File: src/rtl/seg7_scan_display.sv
// Multi-digit time-multiplexed 7-segment driver. A sequential shift-add-3
// converter turns the binary input into BCD, and a prescaled scan walks the digits.
module seg7_scan_display #(
   parameter int NUM_DIGITS   = 4,
   parameter int VALUE_WIDTH  = 14,
   parameter int SCAN_DIV     = 1000,
   parameter int COMMON_ANODE = 0
) (
   input  logic                   clk,
   input  logic                   rst_n,
   input  logic [VALUE_WIDTH-1:0] value_in,
   input  logic                   load,
   input  logic                   blank_lz,
   output logic                   busy,
   output logic                   overflow,
   output logic [6:0]             segments,
   output logic [NUM_DIGITS-1:0]  digit_en
);

   function automatic logic [63:0] pow10(input int n);
      logic [63:0] p;
      p = 64'd1;
      for (int k = 0; k < n; k++) p = p * 64'd10;
      return p;
   endfunction

   function automatic logic [6:0] seg_decode(input logic [3:0] nib);
      case (nib)
         4'd0:    seg_decode = 7'b0111111;
         4'd1:    seg_decode = 7'b0000110;
         4'd2:    seg_decode = 7'b1011011;
         4'd3:    seg_decode = 7'b1001111;
         4'd4:    seg_decode = 7'b1100110;
         4'd5:    seg_decode = 7'b1101101;
         4'd6:    seg_decode = 7'b1111100;
         4'd7:    seg_decode = 7'b0000111;
         4'd8:    seg_decode = 7'b1111111;
         4'd9:    seg_decode = 7'b1100111;
         default: seg_decode = 7'b0000000;
      endcase
   endfunction

   localparam int   BCD_W = 4 * NUM_DIGITS;
   localparam int   IDX_W = (NUM_DIGITS > 1) ? $clog2(NUM_DIGITS) : 1;
   localparam int   PRE_W = $clog2(SCAN_DIV);
   localparam int   CNT_W = $clog2(VALUE_WIDTH + 1);
   localparam logic [63:0] LIMIT = pow10(NUM_DIGITS);
   localparam logic CA = (COMMON_ANODE != 0);
   localparam logic [NUM_DIGITS-1:0] EN_FIRST = NUM_DIGITS'(1);
   localparam logic [6:0] SEG_DASH = 7'b1000000;

   typedef enum logic [1:0] {S_IDLE, S_SHIFT, S_COMMIT} state_t;

   state_t                 state, state_nxt;
   logic                   start, shift_en, commit;
   logic [VALUE_WIDTH-1:0] bin_sr;
   logic [BCD_W-1:0]       bcd_sr, bcd_adj, disp_bcd;
   logic [CNT_W-1:0]       bit_cnt;
   logic                   ovf_pend;
   logic [PRE_W-1:0]       presc;
   logic [IDX_W-1:0]       scan_idx;
   logic [3:0]             nib;
   logic                   upper_nz;
   logic [6:0]             seg_nxt;
   logic [NUM_DIGITS-1:0]  en_nxt;
   logic                   unused_bcd_msb;

   // NOTE: every register is written with <= so all flops see pre-edge values.
   always_ff @(posedge clk or negedge rst_n) begin
      if (!rst_n) state <= S_IDLE;
      else        state <= state_nxt;
   end

   // NOTE: defaults come first so no path through the case leaves a latch.
   always_comb begin
      state_nxt = state;
      start     = 1'b0;
      shift_en  = 1'b0;
      commit    = 1'b0;
      case (state)
         S_IDLE: begin
            if (load) begin
               start     = 1'b1;
               state_nxt = S_SHIFT;
            end
         end
         S_SHIFT: begin
            shift_en = 1'b1;
            if (bit_cnt == CNT_W'(VALUE_WIDTH - 1)) state_nxt = S_COMMIT;
         end
         S_COMMIT: begin
            commit    = 1'b1;
            state_nxt = S_IDLE;
         end
         default: state_nxt = S_IDLE;
      endcase
   end

   assign busy = (state != S_IDLE);

   // Add-3 correction on every nibble that would become >= 10 after the shift.
   always_comb begin
      bcd_adj = bcd_sr;
      for (int k = 0; k < NUM_DIGITS; k++) begin
         if (bcd_sr[4*k +: 4] >= 4'd5) bcd_adj[4*k +: 4] = bcd_sr[4*k +: 4] + 4'd3;
      end
   end

   // Carry out of the top nibble is dropped; the overflow flag covers it.
   assign unused_bcd_msb = bcd_adj[BCD_W-1];

   always_ff @(posedge clk or negedge rst_n) begin
      if (!rst_n) begin
         bin_sr   <= '0;
         bcd_sr   <= '0;
         bit_cnt  <= '0;
         ovf_pend <= 1'b0;
         disp_bcd <= '0;
         overflow <= 1'b0;
      end else begin
         if (start) begin
            bin_sr   <= value_in;
            bcd_sr   <= '0;
            bit_cnt  <= '0;
            ovf_pend <= (64'(value_in) >= LIMIT);
         end else if (shift_en) begin
            bcd_sr  <= {bcd_adj[BCD_W-2:0], bin_sr[VALUE_WIDTH-1]};
            bin_sr  <= bin_sr << 1;
            bit_cnt <= bit_cnt + 1'b1;
         end
         if (commit) begin
            disp_bcd <= bcd_sr;
            overflow <= ovf_pend;
         end
      end
   end

   always_ff @(posedge clk or negedge rst_n) begin
      if (!rst_n) begin
         presc    <= '0;
         scan_idx <= '0;
      end else if (presc == PRE_W'(SCAN_DIV - 1)) begin
         presc    <= '0;
         scan_idx <= (scan_idx == IDX_W'(NUM_DIGITS - 1)) ? '0 : scan_idx + 1'b1;
      end else begin
         presc <= presc + 1'b1;
      end
   end

   // Pick the current nibble and decide whether it is a leading zero.
   always_comb begin
      nib      = 4'd0;
      upper_nz = 1'b0;
      en_nxt   = '0;
      for (int k = 0; k < NUM_DIGITS; k++) begin
         if (IDX_W'(k) == scan_idx) begin
            nib       = disp_bcd[4*k +: 4];
            en_nxt[k] = 1'b1;
         end
         if ((IDX_W'(k) >= scan_idx) && (disp_bcd[4*k +: 4] != 4'd0)) upper_nz = 1'b1;
      end
      if (overflow)                                        seg_nxt = SEG_DASH;
      else if (blank_lz && (scan_idx != '0) && !upper_nz) seg_nxt = 7'b0000000;
      else                                                 seg_nxt = seg_decode(nib);
   end

   always_ff @(posedge clk or negedge rst_n) begin
      if (!rst_n) begin
         segments <= {7{CA}};
         digit_en <= EN_FIRST ^ {NUM_DIGITS{CA}};
      end else begin
         segments <= seg_nxt ^ {7{CA}};
         digit_en <= en_nxt ^ {NUM_DIGITS{CA}};
      end
   end

endmodule
File: config.mk
export PLATFORM = ihp-sg13g2
export DESIGN_NAME = seg7_scan_display
export DESIGN_NICKNAME = d
export VERILOG_FILES = /design/src/rtl/seg7_scan_display.sv
export SDC_FILE = /design/constraint.sdc
export NUM_CORES = 1
export LEC_CHECK = 0
export BUFFER_PORTS_ARGS = -buffer_cell sg13g2_buf_2
export CORE_ASPECT_RATIO = 1.1
export CORE_MARGIN = 20
export CORE_UTILIZATION = 40
export CTS_CLUSTER_SIZE = 5
export DETAILED_ROUTE_END_ITERATION = 8
export SLEW_MARGIN = 20
export SYNTH_ARGS = -nofsm -noshare
export SYNTH_HDL_FRONTEND = slang
export SYNTH_SLANG_ARGS = --single-unit
File: constraint.sdc
create_clock -name clk -period 1.15 [get_ports clk]
set_input_delay 0.2875 -clock clk [delete_from_list [all_inputs] [get_ports clk]]
set_output_delay 0.2875 -clock clk [all_outputs]
set_load 0.005 [all_outputs]
==> results of run 1 <==
==> registers in the layout (all words and copies together) (netlist names) <==
register  cells
bin_sr       14
presc        10
bcd_sr       16
bit_cnt       4
segments      7
disp_bcd     16
scan_idx      2
state         2
overflow      1
ovf_pend      1
digit_en      4
==> stage by stage <==
step | cell area (µm²) | total power, mW | utilization [%] | setup WS, ns | std cells
after floorplan | 6512 | 6.277 | - | 0.1138 | 343
after detailed placement | 6964 | 6.879 | 44.62 | -0.01539 | 401
after CTS | 7374 | 8.618 | 47.24 | 0.02970 | 421
after global placement | 6964 | 6.787 | 44.62 | 0.05142 | 401
after global routing | 7388 | 8.997 | 47.34 | 0.01215 | 421
final | 7388 | 8.563 | 47.34 | 0.05578 | 421
==> final cells by class <==
type                    count  area (µm²)  area share (%)
clock inverters             3       16.33          0.2210
multi-input cells         233        2477           33.52
flip-flops and latches     77        3774           51.08
clock buffers              17       391.9           5.305
repair buffers             71       618.7           8.374
inverters                  20       110.7           1.498
==> layer usage <==
layer   vias to the layer above  global-route usage, %
Metal1                     1404                      -
Metal2                     1162                  12.60
Metal3                       26                  8.115
Metal4                        0                      0
Metal5                        -                      0
==> power breakdown <==
group | total [mW] | switching, mW | internal, mW
sequential | 5.10 | 0.401 | 4.69
combinational | 1.73 | 0.869 | 0.864
clock | 1.73 | 0.678 | 1.06
==> critical path: stages, from the launching register on <==
cell and delay (ns):
dfrbpq_1 0.24, buf_4 0.15, mux4_1 0.14, buf_1 0.12
nor2_1 0.10, or3_1 0.11, and3_1 0.11
==> how the worst max path moves through the flow <==
| stage | cells past startpoint | to | from |
|---|---|---|---|
| 6_report | 6 | segments[3] | scan_idx[1] |
| 5_1_grt | 6 | segments[3] | scan_idx[1] |
| 4_1_cts | 5 | segments[3] | scan_idx[0] |
| 3_5_place_dp | 6 | segments[3] | scan_idx[1] |
| 3_3_place_gp | 6 | segments[3] | scan_idx[1] |
| 2_1_floorplan | 6 | segments[6] | scan_idx[1] |
==> cells in the final DEF, fill, tap and decap left out, types with 14 or more instances in the layout <==
master and count:
mux2_1 19, o21ai_1 32, buf_2 40, nand2_1 42, dfrbpq_1 76, nor2_1 26, buf_8 17, nand3_1 14
inv_1 22, a22oi_1 16, buf_1 28
==> cells by family after synthesis <==
logic type | count (synthesis)
simple gates | 133
flops | 77
compound gates | 61
buf+inv | 33
mux | 23
xor+xnor | 16
==> results_dict.tcl, run 1 <==
set metrics [dict create \
    timing.rr.start "scan_idx[1]" \
    hold_viol 0 \
    grt_setup_unrepaired "no" \
    synthMuxAreaShare_pct 7.635 \
    synth.area.top_cells "dfrbpq_1 58%, mux2_1 5.3%, nand2_1 4.7%" \
    synth_nets 361 \
    outcome "finished with violations" \
    p_leak_nw 554.2 \
    ys.flop_type "dfrbpq_1" \
    wl_per_cell_um 23.78 \
    synth_area_mm2 0.006512 \
    post-synth-top-count-cell "dfrbpq_1" \
    highest_layer "Metal4" \
    power_density_mw_per_mm2 1159 \
    fmax_ghz 0.9139 \
    synth_top_area_cell "dfrbpq_1" \
    dp_hpwl_um 7619 \
    wl_metal2_um 5532 \
    drc 0 \
    finalMaxSlewViolations 0 \
    timing.final.crit_period_ns 1.094 \
    final_nets 438 \
    die_area_mm2 0.02810 \
    holdWs_ns 0.1237 \
    min_from "value_in[13]" \
    io_pins 31 \
    grt_use_total_pct 5.057 \
    clkSinkCount 77 \
    crit_type "reg2reg" \
    antenna_found_initial 0 \
    skew_ns 0.004977 \
    synth_area_per_cell_um2 18.99 \
    hold_depth 3 \
    wl_metal3_um 4403 \
    port_buffers 30 \
    antenna_cells 0 \
    finalCritPeriodShare_pct 95.15 \
    clockBufferDepth 2 \
    synth_xor_xnor_area_share_pct 3.567 \
    synth_common_cells "77 x dfrbpq_1, 42 x nand2_1, 32 x o21ai_1" \
    drive_above_1_share_pct 16.15 \
    firstDrtPassIters 4 \
    drv_fanout 1 \
    peakVddDrop_v 0.01669 \
    synth_comb_area_leader "simple AND/OR/NAND/NOR gates" \
    num_vias 2592 \
    overflow 0 \
    cts_tree "built" \
    setup_tns_ns 0 \
    cp-end-kind "register" \
    worstMarginPinSlew_ns 0.2550 \
    synth-simple-area-share_pct 17.61 \
    num-fill-cells 905 \
    crit_arrival_ns 1.32 \
    rows 34 \
    cp_max_fo 8 \
    die_w_um 161.7 \
    insertion_delay_ns 0.34 \
    gp_congestion 0.5159 \
    htree_levels 4 \
    metal4_length_um 74 \
    cts_hold_buf 0 \
    worstPathRequired_ns 1.37 \
    grt_first_pass_wirelength_um 16270 \
    reg2reg_depth 6 \
    worstReg2RegEnd "segments[3]" \
    slew_headroom_pct 89.83 \
    avgViaCountPerCell 6.157 \
    start_util_pct 41.72 \
    finalSetupViolCount 0 \
    cap_viol_max_count 0 \
    drt-total-wl_um 10010 \
    synthCells 343 \
    synth_warnings 1 \
    synth-seq-cells 77 \
    netlist.area_leader.share_pct 57.93 \
    drtIter0Drc 113 \
    violations "max-fanout violations" \
    r2r_setup_slack_ns 0.06 \
    grt_pass1_vias 2688 \
    n_tap_cell 0 \
    path_clk_slew_ns 0.03 \
    min-delay-path-class "in2reg" \
    numCtsBuffers 17 \
    cts_resized 1 \
    area_growth_pct 13.46 \
    post-cts-setup-buffers 0 \
    ant_nets 0 \
    synth_compound_area_share_pct 9.103 \
    yosysSeqAreaShare_pct 57.93 \
    grt_max_degree 17 \
    die_h_um 173.8 \
    cts_root_buffer "buf_4" \
    synthDistinctLibCells 32 \
    whs_endpoint "ovf_pend" \
    coreArea_mm2 0.01561 \
    worstSetupStartpointType "register" \
]
Power figures use the tool's default switching activity.
==> run 2, diff against run 1 <==
Settings changed: CTS_BUF_LIST from default to sg13g2_buf_16.
==> run 2 against run 1 <==
The run still ends with max-fanout violations unresolved. Sequential power about the same. Via count rose by 0.35%. First-iteration DRC count fell by 24%. Hold slack better by 0.13 ns. Design area increased by 5.1%. Combinational power about the same. Register-to-register slack barely moved. Critical path depth unchanged. Sequential cell count unchanged. Power rose by 15%. Critical path type unchanged. Largest cell class unchanged. Largest power group unchanged.
==> results_dict.tcl, run 2 (synthesis gave the netlist of run 1 again) <==
set metrics [dict create \
    cp_num_buf_inv 2 \
    timing.final.crit_period_ns 1.096 \
    grt_use_total_pct 5.054 \
    wl_per_cell_um 23.78 \
    top_regs "bcd_sr x16, disp_bcd x16, bin_sr x14" \
    reg2reg_depth 6 \
    final_cell_mix "76 x dfrbpq_1, 42 x nand2_1, 40 x buf_2" \
    cp_max_fo 8 \
    path_clk_slew_ns 0.02 \
    crit_type "reg2reg" \
    multiInputGateArea_mm2 0.002473 \
    area_growth_pct 19.23 \
    coreArea_mm2 0.01561 \
    slew_headroom_pct 89.97 \
    finalSetupViolCount 0 \
    slowest_delay_ns 0.23 \
    avgViaCountPerCell 6.178 \
    design_area_mm2 0.007764 \
    grt_max_degree 17 \
    grt_setup_unrepaired "no" \
    peakVddDrop_v 0.02014 \
    drive_above_1_share_pct 15.91 \
    power_density_mw_per_mm2 1265 \
    min_from "value_in[13]" \
    cp-end-kind "register" \
    start_util_pct 41.72 \
    clkSinkCount 77 \
    post-cts-setup-buffers 0 \
    clockBufferDepth 2 \
    layout_commonest_cell "dfrbpq_1" \
    cts_tree "built" \
    overflow 0 \
    whs_endpoint "ovf_pend" \
    antenna_found_initial 0 \
    antenna_cells 0 \
    finalMaxSlewViolations 0 \
    crit_arrival_ns 1.19 \
    timing.rr.start "scan_idx[1]" \
    drc 0 \
    cp-startpoint "scan_idx[1]" \
    grt_pass1_vias 2686 \
    crit_family "simple AND/OR/NAND/NOR gates" \
    finalCritPeriodShare_pct 95.27 \
    die_area_mm2 0.02810 \
    rows 34 \
    ant_nets 0 \
    worstPathRequired_ns 1.24 \
    skew_ns 0.005294 \
    worstSetupStartpointType "register" \
    insertion_delay_ns 0.21 \
    hold_viol 0 \
    io_pins 31 \
    firstDrtPassIters 4 \
    outcome "finished with violations" \
    p_leak_nw 543.7 \
    n_tap_cell 0 \
    worstReg2RegEnd "segments[3]" \
    crit_path_cell_trace "buf_4, mux4_1, buf_1, nor2_1, or3_1, and3_1" \
    dp_hpwl_um 7619 \
    r2r_setup_slack_ns 0.05 \
    fmax_ghz 0.9127 \
    gp_congestion 0.5159 \
    drtIter0Drc 86 \
    num-fill-cells 871 \
    violations "max-fanout violations" \
    drv_fanout 1 \
    critPathSlowestCell "dfrbpq_1" \
    numCtsBuffers 17 \
    htree_levels 4 \
    cts_root_buffer "buf_16" \
    finalPower_mw 9.823 \
    worstMarginPinSlew_ns 0.2515 \
    port_buffers 30 \
    final_nets 438 \
    post_dp_cell_area_mm2 0.006964 \
    min-delay-path-class "in2reg" \
    drt-total-wl_um 10010 \
    die_w_um 161.7 \
    cap_viol_max_count 0 \
    num_vias 2601 \
    grt_first_pass_wirelength_um 16210 \
    hold_depth 3 \
    die_h_um 173.8 \
    seqCellArea_mm2 0.003774 \
]
-- run 2: cell types whose count changed in the layout (fill, tap and decap cells not counted) --
cell    before  now
buf_16       0   17
buf_8       17    1
buf_4        3    2
nor2_1      26   27
nor2_2       2    1
-- run 2: how the worst max path moves through the flow --
| stage | end | slack [ns] | depth (start not counted) |
|---|---|---|---|
| 2_1_floorplan | segments[6] | 0.11 | 6 |
| 3_3_place_gp | segments[3] | 0.05 | 6 |
| 3_5_place_dp | segments[3] | -0.02 | 6 |
| 4_1_cts | segments[3] | 0.04 | 5 |
| 5_1_grt | segments[3] | 0.01 | 6 |
| 6_report | segments[3] | 0.05 | 6 |
-- run 2: timing repair --
action / 4_1_cts / 5_1_grt
setup endpoints to repair: 1 / 6
resized for setup: 1 / 3
hold buffers: 0 / 0
-- run 2: worst register-to-register path, stage delays in order (launching register included) --
cell,delay [ns]
dfrbpq_1,0.23
buf_4,0.15
mux4_1,0.15
buf_1,0.12
nor2_1,0.11
or3_1,0.11
and3_1,0.11
-- run 2: through the flow --
stage               worst slack (ns)  util [%]  instances  hold WS, ns  TNS (ns)
floorplan                     0.1138         -        343       0.2660         0
global placement             0.05142     44.62        401       0.2768         0
detailed placement          -0.01539     44.62        401       0.2794  -0.01539
CTS                          0.03537     49.67        421       0.2391         0
global route                 0.01059     49.74        421       0.2530         0
finish                       0.05436     49.74        421       0.2520         0
-- run 2: layout make-up --
type | count | share of cell area, %
flip-flops and latches | 77 | 48.61
multi-input cells | 233 | 31.85
clock buffers | 17 | 9.932
repair buffers | 71 | 7.969
inverters | 20 | 1.426
clock inverters | 3 | 0.2103
-- run 2: power breakdown --
part | total (mW) | switching, mW | internal (mW)
clock network | 2.98 | 0.846 | 2.14
registers | 5.11 | 0.404 | 4.70
logic | 1.73 | 0.869 | 0.863
total | 9.82 | 2.12 | 7.70
-- run 2: metal layers --
metal,global-route usage (%),part of all wire (%),routed length [µm]
Metal4,0,0.91,91
Metal2,12.55,55,5488
Metal3,8.140,44,4430
Metal5,0,0,0
==> run 3, diff against run 2 <==
Settings changed: ABC_AREA from default to 1, CTS_BUF_LIST sg13g2_buf_16 to sg13g2_buf_8.
Clock period 1.15 ns to 0.9 ns, I/O delays scaled along.
==> run 3 against run 2 <==
The flow finishes with violations (max-fanout violations, negative setup slack). Register-to-register slack worse by 0.18 ns. Critical path depth is 3 higher. Clock-buffer cell count stayed put. Worst setup slack worse by 0.18 ns. Largest power group unchanged. Combinational power is 92% higher. Wire length is 13% higher.
==> results_dict.tcl, run 3 <==
set metrics [dict create \
    finalSetupViolCount 10 \
    synth_area_per_cell_um2 15.65 \
    synthCells 422 \
    post_dp_cell_area_mm2 0.007459 \
    layout_setup_ws_ns -0.1282 \
    yosysSeqAreaShare_pct 57.10 \
    setup_tns_ns -0.8507 \
    n_tap_cell 0 \
    synth_top_area_cell "dfrbpq_1" \
    clockBufferDepth 2 \
    synth-seq-cells 77 \
    slowest_delay_ns 0.22 \
    finalMaxSlewViolations 0 \
    ys.flop_type "dfrbpq_1" \
    final_nets 570 \
    coreArea_mm2 0.01567 \
    clkPwrFrac_pct 18.4 \
    cp_num_buf_inv 2 \
    switching_share_pct 24.97 \
    cp_max_fo 5 \
    overflow 0 \
    insertion_delay_ns 0.22 \
    grt_pass1_vias 3104 \
    post-synth-top-count-cell "dfrbpq_1" \
    hold_viol 0 \
    top_regs "bcd_sr x16, disp_bcd x16, bin_sr x14" \
    peakVddDrop_v 0.01604 \
    layout_commonest_cell "dfrbpq_1" \
    worstReg2RegEnd "segments[1]" \
    cap_viol_max_count 0 \
    cp-end-kind "register" \
    fin_util_pct 53.69 \
    crit_path_cell_trace "nor2_2, buf_1, nand2_1, nand2_1, nor2_2, buf_1, a21oi_2, nor2b_1, nor2_1" \
    outcome "finished with violations" \
    area_growth_pct 27.36 \
    antenna_cells 0 \
    grt_use_total_pct 5.455 \
    synthDistinctLibCells 26 \
    drt-total-wl_um 11350 \
    clkSinkCount 77 \
    synth_area_mm2 0.006606 \
    timing.rr.start "scan_idx[0]" \
    netlist.area_leader.share_pct 57.10 \
    die_w_um 162.5 \
    worstMarginPinSlew_ns 0.2309 \
    min-delay-path-class "in2reg" \
    htree_levels 4 \
    drive_above_1_share_pct 25.86 \
    min_from "value_in[0]" \
    cts_root_buffer "buf_8" \
    wl_per_cell_um 20.52 \
    cts_tree "built" \
    whs_endpoint "bin_sr[0]" \
    slew_headroom_pct 90.79 \
    drc 0 \
    firstDrtPassIters 4 \
    avgViaCountPerCell 5.684 \
    synth_common_cells "77 x dfrbpq_1, 74 x nand2_1, 59 x inv_1, 59 x o21ai_1, 34 x nor2_1" \
    violations "max-fanout violations, negative setup slack" \
    p_switching_mw 3.029 \
    worstPathRequired_ns 1.01 \
    place_ws_ns -0.1475 \
    ant_nets 0 \
    start_util_pct 42.16 \
    fmax_ghz 0.9726 \
    synth_warnings 1 \
    synth_nets 440 \
    drtIter0Drc 146 \
    p_leak_nw 504.9 \
    grt_max_degree 17 \
    die_h_um 174.8 \
    num-fill-cells 887 \
    cp.depth 9 \
    antenna_found_initial 0 \
    internal_power_mw 9.101 \
    crit_type "reg2reg" \
    power_frac_comb_pct 27.4 \
    drv_fanout 1 \
    gp_congestion 0.5025 \
    grt_setup_unrepaired "yes" \
    r2r_setup_slack_ns -0.13 \
    synth.area.top_cells "dfrbpq_1 57%, nand2_1 8.1%, o21ai_1 8.1%" \
    final_cell_mix "70 x dfrbpq_1, 59 x o21ai_1, 58 x buf_1" \
    pwr-share-seq_pct 54.1 \
    skew_ns 0.002973 \
    port_buffers 30 \
    die_area_mm2 0.02841 \
    crit_family "simple AND/OR/NAND/NOR gates" \
    dp_hpwl_um 8257 \
    reg2reg_depth 9 \
    numCtsBuffers 17 \
    critPathSlowestCell "dfrbpq_2" \
    finalCritPeriodShare_pct 114.2 \
    rows 34 \
    power_density_mw_per_mm2 1442 \
    worstSetupStartpointType "register" \
    io_pins 31 \
    num_vias 3143 \
    hold_depth 3 \
    path_clk_slew_ns 0.03 \
    timing.final.crit_period_ns 1.028 \
    crit_arrival_ns 1.14 \
    grt_first_pass_wirelength_um 18000 \
    design_area_mm2 0.008413 \
]
-- run 3: through the flow --
step	hold slack, ns	std cells	total power, mW
after global routing	0.1788	553	12.77
after global placement	0.2797	508	9.184
final	0.1925	553	12.13
after detailed placement	0.2843	508	9.306
after floorplan	0.2450	422	8.295
after CTS	0.1758	532	11.65
-- run 3: per-layer routing --
metal	routed length (µm)	vias to the layer above	part of all wire [%]	global-route usage [%]
Metal1	-	1705	-	-
Metal4	299	2	2.6	0.09528
Metal5	31	-	0.27	0
Metal2	6410	1366	56	13.97
Metal3	4604	70	41	8.379
-- run 3: worst max path at each step --
stage	startpoint	to	slack [ns]
detailed placement	scan_idx[0]	segments[3]	-0.15
finish	scan_idx[0]	segments[1]	-0.13
floorplan	presc[1]	presc[9]	-0.06
CTS	scan_idx[1]	segments[3]	-0.11
global route	scan_idx[0]	segments[1]	-0.20
global placement	scan_idx[0]	segments[5]	-0.12
-- run 3: power by group through the flow --
stage               combinational (mW)  sequential [mW]  clock (mW)
CTS                               2.81             6.55        2.29
global route                      3.73             6.64        2.41
detailed placement                2.73             6.58           0
floorplan                         1.83             6.46           0
finish                            3.33             6.56        2.24
global placement                  2.63             6.55           0
-- run 3: kinds of logic (layout without fill, tap and decap cells) --
| group | Yosys count | count (layout) | synth area share, % |
|---|---|---|---|
| xor gates and xnor gates | 3 | 3 | 0.6592 |
| buffers and inverters | 72 | 203 | 6.922 |
| DFF | 77 | 77 | 57.10 |
| AOI/OAI and AO/OA | 92 | 92 | 13.29 |
| and+or+nand+nor | 178 | 178 | 22.03 |
-- run 3: timing repair --
item,4_1_cts,5_1_grt
hold endpoints to repair,0,0
pin swaps,7,22
setup buffers,4,21
resized for setup,14,58
hold buffers,0,0
setup endpoints to repair,24,53
-- run 3: layout make-up --
| cell class | instances | area [µm²] | area share, % |
|---|---|---|---|
| multi-input cells | 273 | 2531 | 30.08 |
| flip-flops and latches | 77 | 3785 | 44.99 |
| clock buffers | 17 | 401.0 | 4.766 |
| clock inverters | 3 | 16.33 | 0.1941 |
| inverters | 60 | 348.4 | 4.141 |
| repair buffers | 123 | 1332 | 15.83 |
-- run 3: worst min-delay path, cell delays in order --
cell	delay (ns)
buf_2	0.06
inv_1	0.03
o21ai_1	0.07
